**src/rtl/slurm16_pkg.sv**
```systemverilog
// -----------------------------------------------------------------------------
// slurm16_pkg
// Shared types and default sizes for the slurm16 memory arbiter.
//   owner_t      : which requester a memory access belongs to.
//   arb_state_t  : arbiter state (last grant and whether a DMA burst is open).
//   cnt_width()  : width of a counter that must hold 0..max_val.
// -----------------------------------------------------------------------------
package slurm16_pkg;

  localparam int BITS_DEF         = 16;
  localparam int ADDRESS_BITS_DEF = 16;
  localparam int STARVE_MAX_DEF   = 4;
  localparam int MAX_BURST_DEF    = 8;

  typedef enum logic {
    OWN_CPU = 1'b0,
    OWN_DMA = 1'b1
  } owner_t;

  typedef enum logic [1:0] {
    IDLE  = 2'd0,
    CPU   = 2'd1,
    DMA   = 2'd2,
    BURST = 2'd3
  } arb_state_t;

  function automatic int cnt_width(input int max_val);
    return (max_val < 1) ? 1 : $clog2(max_val + 1);
  endfunction

endpackage

```
**src/rtl/slurm16_mem_arbiter_if.sv**
```systemverilog
// -----------------------------------------------------------------------------
// slurm16_mem_arbiter_if
// One requester's access bus into the arbiter.
//   req/wr/addr/wdata : access request, held until gnt is seen.
//   gnt               : one-cycle pulse, access issued to memory.
//   rvalid/rdata      : read return, one-cycle pulse.
// Modports: master = requester side, slave = arbiter side.
// -----------------------------------------------------------------------------
interface slurm16_mem_arbiter_if
  import slurm16_pkg::*;
#(
  parameter int ADDRESS_BITS = ADDRESS_BITS_DEF,
  parameter int BITS         = BITS_DEF
);
  logic                    req;
  logic                    wr;
  logic [ADDRESS_BITS-1:0] addr;
  logic [BITS-1:0]         wdata;
  logic                    gnt;
  logic                    rvalid;
  logic [BITS-1:0]         rdata;

  modport master (output req, wr, addr, wdata, input gnt, rvalid, rdata);
  modport slave  (input req, wr, addr, wdata, output gnt, rvalid, rdata);
endinterface

```
**src/rtl/slurm16_arb_pick.sv**
```systemverilog
// -----------------------------------------------------------------------------
// slurm16_arb_pick
// Combinational grant decision for the memory arbiter.
//   Inputs : cpu_req, dma_req, dma_lock, current state, starve_cnt, burst_cnt.
//   Outputs: grant_cpu, grant_dma (mutually exclusive), next_state.
// CPU has fixed priority; DMA wins a contested cycle when it has been starved
// STARVE_MAX cycles, or while an open burst is still under MAX_BURST grants.
// -----------------------------------------------------------------------------
module slurm16_arb_pick
  import slurm16_pkg::*;
#(
  parameter int STARVE_MAX = STARVE_MAX_DEF,
  parameter int MAX_BURST  = MAX_BURST_DEF,
  parameter int SW         = cnt_width(STARVE_MAX),
  parameter int BW         = cnt_width(MAX_BURST)
)(
  input  logic          cpu_req,
  input  logic          dma_req,
  input  logic          dma_lock,
  input  arb_state_t    state,
  input  logic [SW-1:0] starve_cnt,
  input  logic [BW-1:0] burst_cnt,
  output logic          grant_cpu,
  output logic          grant_dma,
  output arb_state_t    next_state
);

  logic dma_priority;
  logic burst_capped;

  always_comb begin
    // NOTE: every output gets a default first so no path can infer a latch.
    grant_cpu  = 1'b0;
    grant_dma  = 1'b0;
    next_state = IDLE;

    dma_priority = (starve_cnt == SW'(STARVE_MAX)) ||
                   ((state == BURST) && (burst_cnt < BW'(MAX_BURST)) && dma_lock);
    burst_capped = (state == BURST) && dma_lock && (burst_cnt >= BW'(MAX_BURST));

    if (cpu_req && dma_req) begin
      if (dma_priority) begin
        grant_dma  = 1'b1;
        next_state = dma_lock ? BURST : DMA;
      end else begin
        grant_cpu  = 1'b1;
        // A capped burst yields exactly one slot to the CPU; staying in BURST
        // (with burst_cnt cleared) lets the still-locked burst resume next cycle.
        next_state = burst_capped ? BURST : CPU;
      end
    end else if (cpu_req) begin
      grant_cpu  = 1'b1;
      next_state = CPU;
    end else if (dma_req) begin
      grant_dma  = 1'b1;
      next_state = dma_lock ? BURST : DMA;
    end
  end

endmodule

```
**src/rtl/slurm16_mem_arbiter.sv**
```systemverilog
// -----------------------------------------------------------------------------
// slurm16_mem_arbiter
// Shares the single slurm16 memory port between the CPU (port 0, high
// priority) and a DMA / boot-loader master (port 1).
// Ports:
//   CLK, RST            : clock, synchronous active-high reset.
//   cpu, dma            : requester buses (slurm16_mem_arbiter_if.slave).
//   dma_lock            : DMA asks for back-to-back grants (burst).
//   mem_address/mem_wdata/mem_OEb/mem_WRb : registered memory_controller drive.
//   mem_rdata           : read data, valid one cycle after mem_OEb low.
// Optional (SLURM16_ARB_STATS_EN defined): cpu_grants, dma_grants,
//   dma_stall_cycles, 16-bit wrapping counters.
// Timing: request seen in cycle N -> gnt + strobe in N+1 -> rvalid in N+2.
// -----------------------------------------------------------------------------
module slurm16_mem_arbiter
  import slurm16_pkg::*;
#(
  parameter int ADDRESS_BITS = ADDRESS_BITS_DEF,
  parameter int BITS         = BITS_DEF,
  parameter int STARVE_MAX   = STARVE_MAX_DEF,
  parameter int MAX_BURST    = MAX_BURST_DEF
)(
  input  logic                    CLK,
  input  logic                    RST,
  slurm16_mem_arbiter_if.slave    cpu,
  slurm16_mem_arbiter_if.slave    dma,
  input  logic                    dma_lock,
  output logic [ADDRESS_BITS-1:0] mem_address,
  output logic [BITS-1:0]         mem_wdata,
  input  logic [BITS-1:0]         mem_rdata,
  output logic                    mem_OEb,
  output logic                    mem_WRb
`ifdef SLURM16_ARB_STATS_EN
  ,
  output logic [15:0]             cpu_grants,
  output logic [15:0]             dma_grants,
  output logic [15:0]             dma_stall_cycles
`endif
);

  localparam int SW = cnt_width(STARVE_MAX);
  localparam int BW = cnt_width(MAX_BURST);

  arb_state_t              state;
  arb_state_t              next_state;
  logic [SW-1:0]           starve_cnt;
  logic [BW-1:0]           burst_cnt;
  logic                    grant_cpu;
  logic                    grant_dma;
  logic                    grant_any;
  logic                    sel_wr;
  logic [ADDRESS_BITS-1:0] sel_addr;
  logic [BITS-1:0]         sel_wdata;
  logic                    rd_pending;
  owner_t                  rd_owner;

  slurm16_arb_pick #(
    .STARVE_MAX (STARVE_MAX),
    .MAX_BURST  (MAX_BURST),
    .SW         (SW),
    .BW         (BW)
  ) u_pick (
    .cpu_req    (cpu.req),
    .dma_req    (dma.req),
    .dma_lock   (dma_lock),
    .state      (state),
    .starve_cnt (starve_cnt),
    .burst_cnt  (burst_cnt),
    .grant_cpu  (grant_cpu),
    .grant_dma  (grant_dma),
    .next_state (next_state)
  );

  // Mux the winning requester's access onto the memory side.
  always_comb begin
    grant_any = grant_cpu | grant_dma;
    sel_wr    = grant_dma ? dma.wr    : cpu.wr;
    sel_addr  = grant_dma ? dma.addr  : cpu.addr;
    sel_wdata = grant_dma ? dma.wdata : cpu.wdata;
  end

  always_ff @(posedge CLK) begin
    if (RST) begin
      // Clearing rd_pending here is what drops the return of an aborted read.
      state       <= IDLE;
      starve_cnt  <= '0;
      burst_cnt   <= '0;
      cpu.gnt     <= 1'b0;
      dma.gnt     <= 1'b0;
      cpu.rvalid  <= 1'b0;
      dma.rvalid  <= 1'b0;
      cpu.rdata   <= '0;
      dma.rdata   <= '0;
      mem_address <= '0;
      mem_wdata   <= '0;
      mem_OEb     <= 1'b1;
      mem_WRb     <= 1'b1;
      rd_pending  <= 1'b0;
      rd_owner    <= OWN_CPU;
    end else begin
      // NOTE: non-blocking assignments so every register samples pre-edge values.
      state   <= next_state;
      cpu.gnt <= grant_cpu;
      dma.gnt <= grant_dma;

      // Strobes are exclusive by construction: at most one grant, one direction.
      mem_OEb <= !(grant_any && !sel_wr);
      mem_WRb <= !(grant_any &&  sel_wr);
      if (grant_any) begin
        mem_address <= sel_addr;
        mem_wdata   <= sel_wdata;
      end

      // Owner tag travels with the strobe; data is captured one cycle later.
      rd_pending <= grant_any && !sel_wr;
      rd_owner   <= grant_dma ? OWN_DMA : OWN_CPU;

      cpu.rvalid <= rd_pending && (rd_owner == OWN_CPU);
      dma.rvalid <= rd_pending && (rd_owner == OWN_DMA);
      if (rd_pending && (rd_owner == OWN_CPU)) cpu.rdata <= mem_rdata;
      if (rd_pending && (rd_owner == OWN_DMA)) dma.rdata <= mem_rdata;

      // Starvation: consecutive lost DMA cycles, saturating, cleared by a win.
      if (grant_dma) begin
        starve_cnt <= '0;
      end else if (dma.req && (starve_cnt != SW'(STARVE_MAX))) begin
        starve_cnt <= starve_cnt + SW'(1);
      end

      // Burst length: counts DMA grants inside BURST; anything else clears it,
      // including the single CPU slot taken when the burst hits MAX_BURST.
      if (grant_dma && (next_state == BURST)) begin
        if (state != BURST) begin
          burst_cnt <= BW'(1);
        end else if (burst_cnt != BW'(MAX_BURST)) begin
          burst_cnt <= burst_cnt + BW'(1);
        end
      end else begin
        burst_cnt <= '0;
      end
    end
  end

`ifdef SLURM16_ARB_STATS_EN
  always_ff @(posedge CLK) begin
    if (RST) begin
      cpu_grants       <= '0;
      dma_grants       <= '0;
      dma_stall_cycles <= '0;
    end else begin
      cpu_grants       <= cpu_grants + 16'(grant_cpu);
      dma_grants       <= dma_grants + 16'(grant_dma);
      dma_stall_cycles <= dma_stall_cycles + 16'(dma.req && !grant_dma);
    end
  end
`endif

endmodule

```
**src/flat_wrapper.sv**
```systemverilog
// flat-port wrapper written by rule: the top's interface ports become plain ports
module slurm16_mem_arbiter_flat import slurm16_pkg::*;
#(
  parameter int ADDRESS_BITS = ADDRESS_BITS_DEF,
  parameter int BITS         = BITS_DEF,
  parameter int STARVE_MAX   = STARVE_MAX_DEF,
  parameter int MAX_BURST    = MAX_BURST_DEF
)
  (CLK, RST, dma_lock, mem_address, mem_wdata, mem_rdata, mem_OEb, mem_WRb, cpu_req, cpu_wr, cpu_addr, cpu_wdata, cpu_gnt, cpu_rvalid, cpu_rdata, dma_req, dma_wr, dma_addr, dma_wdata, dma_gnt, dma_rvalid, dma_rdata);
  slurm16_mem_arbiter_if #(.ADDRESS_BITS(ADDRESS_BITS), .BITS(BITS)) cpu_i ();
  slurm16_mem_arbiter_if #(.ADDRESS_BITS(ADDRESS_BITS), .BITS(BITS)) dma_i ();
  input  logic CLK;
  input  logic RST;
  input  logic dma_lock;
  output logic [ADDRESS_BITS-1:0] mem_address;
  output logic [BITS-1:0] mem_wdata;
  input  logic [BITS-1:0] mem_rdata;
  output logic mem_OEb;
  output logic mem_WRb;
  input wire logic [$bits(cpu_i.req)-1:0] cpu_req;
  input wire logic [$bits(cpu_i.wr)-1:0] cpu_wr;
  input wire logic [$bits(cpu_i.addr)-1:0] cpu_addr;
  input wire logic [$bits(cpu_i.wdata)-1:0] cpu_wdata;
  output wire logic [$bits(cpu_i.gnt)-1:0] cpu_gnt;
  output wire logic [$bits(cpu_i.rvalid)-1:0] cpu_rvalid;
  output wire logic [$bits(cpu_i.rdata)-1:0] cpu_rdata;
  input wire logic [$bits(dma_i.req)-1:0] dma_req;
  input wire logic [$bits(dma_i.wr)-1:0] dma_wr;
  input wire logic [$bits(dma_i.addr)-1:0] dma_addr;
  input wire logic [$bits(dma_i.wdata)-1:0] dma_wdata;
  output wire logic [$bits(dma_i.gnt)-1:0] dma_gnt;
  output wire logic [$bits(dma_i.rvalid)-1:0] dma_rvalid;
  output wire logic [$bits(dma_i.rdata)-1:0] dma_rdata;
  assign cpu_i.req = cpu_req;
  assign cpu_i.wr = cpu_wr;
  assign cpu_i.addr = cpu_addr;
  assign cpu_i.wdata = cpu_wdata;
  assign cpu_gnt = cpu_i.gnt;
  assign cpu_rvalid = cpu_i.rvalid;
  assign cpu_rdata = cpu_i.rdata;
  assign dma_i.req = dma_req;
  assign dma_i.wr = dma_wr;
  assign dma_i.addr = dma_addr;
  assign dma_i.wdata = dma_wdata;
  assign dma_gnt = dma_i.gnt;
  assign dma_rvalid = dma_i.rvalid;
  assign dma_rdata = dma_i.rdata;
  slurm16_mem_arbiter #(.ADDRESS_BITS(ADDRESS_BITS), .BITS(BITS), .STARVE_MAX(STARVE_MAX), .MAX_BURST(MAX_BURST)) u_core (.CLK(CLK), .RST(RST), .cpu(cpu_i), .dma(dma_i), .dma_lock(dma_lock), .mem_address(mem_address), .mem_wdata(mem_wdata), .mem_rdata(mem_rdata), .mem_OEb(mem_OEb), .mem_WRb(mem_WRb));
endmodule
```
**config.mk**
```make
export PLATFORM = ihp-sg13g2
export DESIGN_NAME = slurm16_mem_arbiter_flat
export DESIGN_NICKNAME = d
export VERILOG_FILES = /design/src/rtl/slurm16_pkg.sv /design/src/rtl/slurm16_mem_arbiter_if.sv /design/src/rtl/slurm16_arb_pick.sv /design/src/rtl/slurm16_mem_arbiter.sv /design/src/flat_wrapper.sv
export SDC_FILE = /design/constraint.sdc
export NUM_CORES = 1
export LEC_CHECK = 0
export CAP_MARGIN = 30
export CORE_MARGIN = 35
export CORE_UTILIZATION = 55
export CTS_BUF_LIST = sg13g2_buf_4
export CTS_CLUSTER_DIAMETER = 120
export CTS_CLUSTER_SIZE = 7
export DETAILED_ROUTE_END_ITERATION = 12
export DONT_BUFFER_PORTS = 1
export PLACE_DENSITY_LB_ADDON = 0.08
export SLEW_MARGIN = 20
export SYNTH_ARGS = -nofsm -noshare
export SYNTH_HDL_FRONTEND = slang
export SYNTH_SLANG_ARGS = --single-unit
```
**constraint.sdc**
```tcl
create_clock -name CLK -period 1.1 [get_ports CLK]
set_input_delay 0.165 -clock CLK [delete_from_list [all_inputs] [get_ports CLK]]
set_output_delay 0.165 -clock CLK [all_outputs]
set_load 0.02 [all_outputs]
```
[Word level (Yosys, flattened, before mapping)]
Index checks and enable logic that the tools add are counted.
Cells by class
  equality and inequality tests: 6
  add/subtract/negate cells: 2
  multiplexer cells: 19
  $lt $le $gt $ge: 2
  reduce and logical (&&, ||, !) cells: 19
  bitwise gates (word level): 3
Operator list (number)
  16-bit 2-to-1 mux: 2
  1-bit 2-to-1 mux: 12
  1-bit logical AND: 11
  2-bit 2-to-1 mux: 5
  4-bit by 1-bit adder with 4-bit output, second input constant: 1
  2-bit == test, second input constant: 2
  4-bit greater-or-equal comparator, second input constant: 1
  4-bit < comparator, second input constant: 1
  4-bit != test, second input constant: 1
  2-bit OR reduction: 2
  3-bit by 1-bit adder with 3-bit output, second input constant: 1
  3-bit == test, second input constant: 1
  1-bit zero test: 3
  3-bit != test, second input constant: 1
  3-bit OR reduction: 1
  2-bit != test, second input constant: 1
  1-bit inverter: 2
  2-bit nonzero test: 1
  1-bit logical OR: 1
  1-bit bitwise OR: 1
Word-level totals
  output and inout bits: 70
  input port bits: 87
  bits in registers: 81
  logic and storage cells: 67

[Logic depth before layout (Yosys ltp)]
  depth in word-level cells: 10
  depth in mapped cells: 7
  mapped depth without buffers: 4

[Hierarchy]
Synthesis repeated with hierarchy kept, for this count alone.
Unflattened totals
  cells, all modules: 385
  area total of the unflattened synthesis: 7117.8 sq um
By module, submodules not included
  slurm16_mem_arbiter: cells each 373, sequential area each 3919.1 sq um, instances 1, area an instance 7010.8 sq um
  slurm16_arb_pick: cells each 12, sequential area each 0.0 sq um, instances 1, area an instance 107.0 sq um

[Least setup slack after synthesis]
OpenSTA, ideal clock, no wires.
  path kind: input to register
  from: in dma_req
  to: reg u_core.mem_OEb
  data arrival time: 0.792 ns
  setup slack: 0.184 ns
  setup time: 0.124 ns
  required time: 0.976 ns
  buffers on the path: 2
  stages on the path: 6
  path through: buf_8 -> nand2_2 -> or3_1 -> buf_4 -> and3_2 -> or4_1
Between the ends
  longest elaborated chain between the ends: 7
  elaborated cells between the ends (all ways): 10
  those cells by class: mux: 5; bitwise: 1; reduce/logical: 4
RTL lines
  start, declared: RTL line flat_wrapper.sv:27  | input wire logic [$bits(dma_i.req)-1:0] dma_req;
  1-bit 2-to-1 mux: RTL line slurm16_arb_pick.sv:54  | end else if (dma_req) begin
  1-bit 2-to-1 mux: RTL line slurm16_arb_pick.sv:51  | end else if (cpu_req) begin
  1-bit 2-to-1 mux: RTL line slurm16_arb_pick.sv:41  | if (cpu_req && dma_req) begin
  1-bit 2-to-1 mux: RTL line slurm16_mem_arbiter.sv:77  | sel_wr = grant_dma ? dma.wr : cpu.wr;
  1-bit zero test: RTL line slurm16_mem_arbiter.sv:107  | mem_OEb <= !(grant_any && !sel_wr);
  1-bit logical AND *: RTL line slurm16_mem_arbiter.sv:107
  1-bit zero test *: RTL line slurm16_mem_arbiter.sv:107
  end signal, assigned: RTL line slurm16_mem_arbiter.sv:107
  end, declared: RTL line slurm16_mem_arbiter.sv:31  | output logic mem_OEb,
Mark *: on every way between the ends. The rest lies on a longest branch, timed or not.
A chain may end at the register's enable or synchronous reset.

[Worst setup path in the final report]
  from: in dma_lock
  to: reg u_core.mem_wdata[5]
Between the ends
  longest elaborated chain between the ends: 5
  elaborated cells between the ends (all ways): 8
  those cells by class: mux: 5; bitwise: 1; reduce/logical: 2
RTL lines
  start, declared: RTL line flat_wrapper.sv:14  | input logic dma_lock;
  1-bit logical AND *: RTL line slurm16_arb_pick.sv:38  | ((state == BURST) && (burst_cnt < BW'(MAX_BURST)) && dma_lock);
  1-bit logical OR *: RTL line slurm16_arb_pick.sv:37  | dma_priority = (starve_cnt == SW'(STARVE_MAX)) ||
  1-bit 2-to-1 mux: RTL line slurm16_arb_pick.sv:42  | if (dma_priority) begin
  1-bit 2-to-1 mux: RTL line slurm16_arb_pick.sv:41
  16-bit 2-to-1 mux or 1-bit bitwise OR (tied branches): RTL line slurm16_mem_arbiter.sv:79, slurm16_mem_arbiter.sv:76
  end signal, assigned: RTL line slurm16_mem_arbiter.sv:111  | mem_wdata <= sel_wdata;
  end, declared: RTL line slurm16_mem_arbiter.sv:29  | output logic [BITS-1:0] mem_wdata,
Marks and branches as above.

==> flow_summary.toml <==
[synth]
yosys.area_share.simple_pct = 27.56
syn_area_um2 = 7314
synth_cell_types = 29
synth_compound_area_share_pct = 9.675
syn_area_per_cell_um2 = 15.50
synth_ff_type = "dfrbpq_1"
synth_xor_xnor_area_share_pct = 0.7938
yosysWarnings = 1
seq_area_frac_synth_pct = 53.58
syn_inst = 472
synth_comb_area_leader = "simple AND/OR/NAND/NOR gates"
synth_mux_area_share_pct = 0
ys_seq_elements = 80

[power]
p_per_area_nw_per_um2 = 642.7
ir_drop_v = 0.007050
p_leak_nw = 269.9

[setup_path]
cp_max_fo = 8
crit_required_ns = 1.27
crit_path_end_kind = "flop"
r2r-start = "u_core.state[1]$_SDFF_PP0_"
critPathLaunch = "dma_lock"
critPathKind = "in2reg"
worst_setup_path_start_kind = "primary input"
cp_data_arrival_time_ns = 1.23

[die]
die_h_um = 185.3
start_util_pct = 57.92
fp-row-count = 29
die_area_um2 = 34340
taps = 0
core-area_um2 = 12630
die_w_um = 185.3
io_pins = 157

[global_routing]
grt_overflow_total = 0
gr-usage-metal3_pct = 11.57
grt_start_max_net_pins = 40
grt_pass1_wl_um = 27670
grt_use_metal2_pct = 18.96
grt_pass1_vias = 3698
grt-busiest-layer = "Metal2"
track_usage_pct = 7.437
use_metal4_pct = 0
antenna_found_initial = 0

[timing]
setup_slack_ns = 0.03259
min_period_ns = 1.067
drv_slew = 0
rsz0062_at_grt = "no"
tns_ns = 0
timing.final.crit_share_pct = 97.04
finalSetupViolCount = 0
max_freq_mhz = 936.8
relSlewSlack_pct = 90.74
final_hold_viol_count = 0
drv_fanout = 1
worst_slew_pin_slew_ns = 0.2321
clock_skew_ns = 0.004994

[layout]
areaGrowthSynthToFinish_pct = 25.75
num_antenna_cells = 0
final_common_cell = "nand2_1"
drive_above_1_share_pct = 8.100
nFillCells = 577
fin_nets = 731
most-common-layout-cells = "102 x nand2_1, 80 x tiehi, 79 x dfrbpq_1, 54 x dlygate4sd3_1, 40 x a21oi_1"

[route]
drc = 0
wl_um = 19600
drt_iter0_drc = 203
vias = 3770
first_pass_iters = 4
viasPerCell = 5.872
antenna_left = 0
wl_per_cell_um = 30.52

[clocking]
clockRootBuffer = "buf_4"
numCtsBuffers = 17
cts_sinks = 80
cts.path.max_buffers = 2
htree_levels = 4
clock_latency_ns = 0.29
clk_pin_slew_worst_paths_ns = 0.05
cts_tree = "built"

[place]
pre_cts_ws_ns = 0.03051
routabilityCongestion = 0.5645
place_hpwl_um = 15050
io_buffers = 0

[run_status]
status = "finished, violations left"
violations = "fanout limit"

[worst_hold_path]
min-delay-start = "RST"
hold_path_class = "in2reg"

[flow_run]
drv_cap = 0
## report_power, final
part / switching, W / total (W) / internal (W)
logic: 0.000237 / 0.000462 / 0.000224
registers: 0.000157 / 0.00425 / 0.00410
clock network: 0.000634 / 0.00120 / 0.000562
## stage by stage
stage	util [%]	instance area, µm²	cells	power [W]	hold WS [ns]
floorplan	-	7887	551	0.004508	0.2655
global placement	63.28	7991	564	0.004601	0.2711
detailed placement	63.33	7998	565	0.004612	0.2767
CTS	71.88	9077	633	0.005926	0.004455
global route	72.83	9197	642	0.006118	0.02269
finish	72.83	9197	642	0.005911	0.007657
## cells by family (layout without fill, tap and decap cells)
family | count (synthesis) | after routing
xor+xnor | 4 | 4
buf+inv | 77 | 168
flops | 80 | 80
other cells | 1 | 80
compound gates | 77 | 77
simple gates | 233 | 233
## area by class of cell
cell class	count	area (µm²)	share of cell area, %
clock buffer	17	246.8	2.683
inverter	37	201.4	2.190
multi-input combinational	314	2785	30.28
sequential	80	3921	42.63
tie	80	580.6	6.313
timing repair buffer	114	1462	15.90
## cell usage after synthesis (all sizes together), types with 5 or more instances
cell | instances | area share, %
buf | 40 | 5.5
a21oi | 41 | 5.2
dfrbpq | 80 | 54
o21ai | 35 | 4.3
nand2 | 103 | 10
nor3 | 40 | 5.2
nor2 | 9 | 0.99
inv | 37 | 2.8
nor2b | 5 | 0.67
nand4 | 32 | 4.8
nand3 | 34 | 4.2
## critical path: stages
cell and delay [ns]:
dlygate4sd3_1 0.39, nand2_2 0.07, or3_1 0.12, buf_4 0.14, buf_1 0.12, nand4_1 0.15, nand3_1 0.08
## metal layers
| layer | vias to the layer above | routed length [µm] |
|---|---|---|
| Metal5 | - | 0 |
| Metal4 | 0 | 776 |
| Metal3 | 133 | 8776 |
| Metal2 | 1714 | 10040 |
| Metal1 | 1923 | - |
## state kept, by name (all words and copies together) (netlist names)
name	flops
u_core.mem_wdata	16
u_core.cpu.rvalid	1
u_core.burst_cnt	4
u_core.mem_OEb	1
u_core.state	2
u_core.cpu.gnt	1
u_core.starve_cnt	3
u_core.cpu.rdata	16
u_core.mem_WRb	1
u_core.rd_pending	1
u_core.mem_address	16
u_core.rd_owner	1
u_core.dma.rdata	16
u_core.dma.rvalid	1
## final timing paths
path,endpoint,slack (ns),cells after the start
worst max-delay path,u_core.mem_wdata[5]$_SDFFE_PP0P_,0.03,7
worst min-delay path,u_core.mem_OEb$_SDFF_PP1_,0.008,1
worst max register to register,u_core.mem_wdata[5]$_SDFFE_PP0P_,0.06,6
worst min register to register,u_core.burst_cnt[1]$_SDFFE_PP0N_,0.35,2
## what timing repair did
| action | 4_1_cts | 5_1_grt |
|---|---|---|
| gates resized for setup | 0 | 8 |
| setup buffers | 0 | 0 |
| endpoints found under the hold margin | 71 | 3 |
| hold buffers | 51 | 3 |
| endpoints found under the setup margin | 0 | 28 |
No activity file was read; power rests on OpenSTA's default activity.
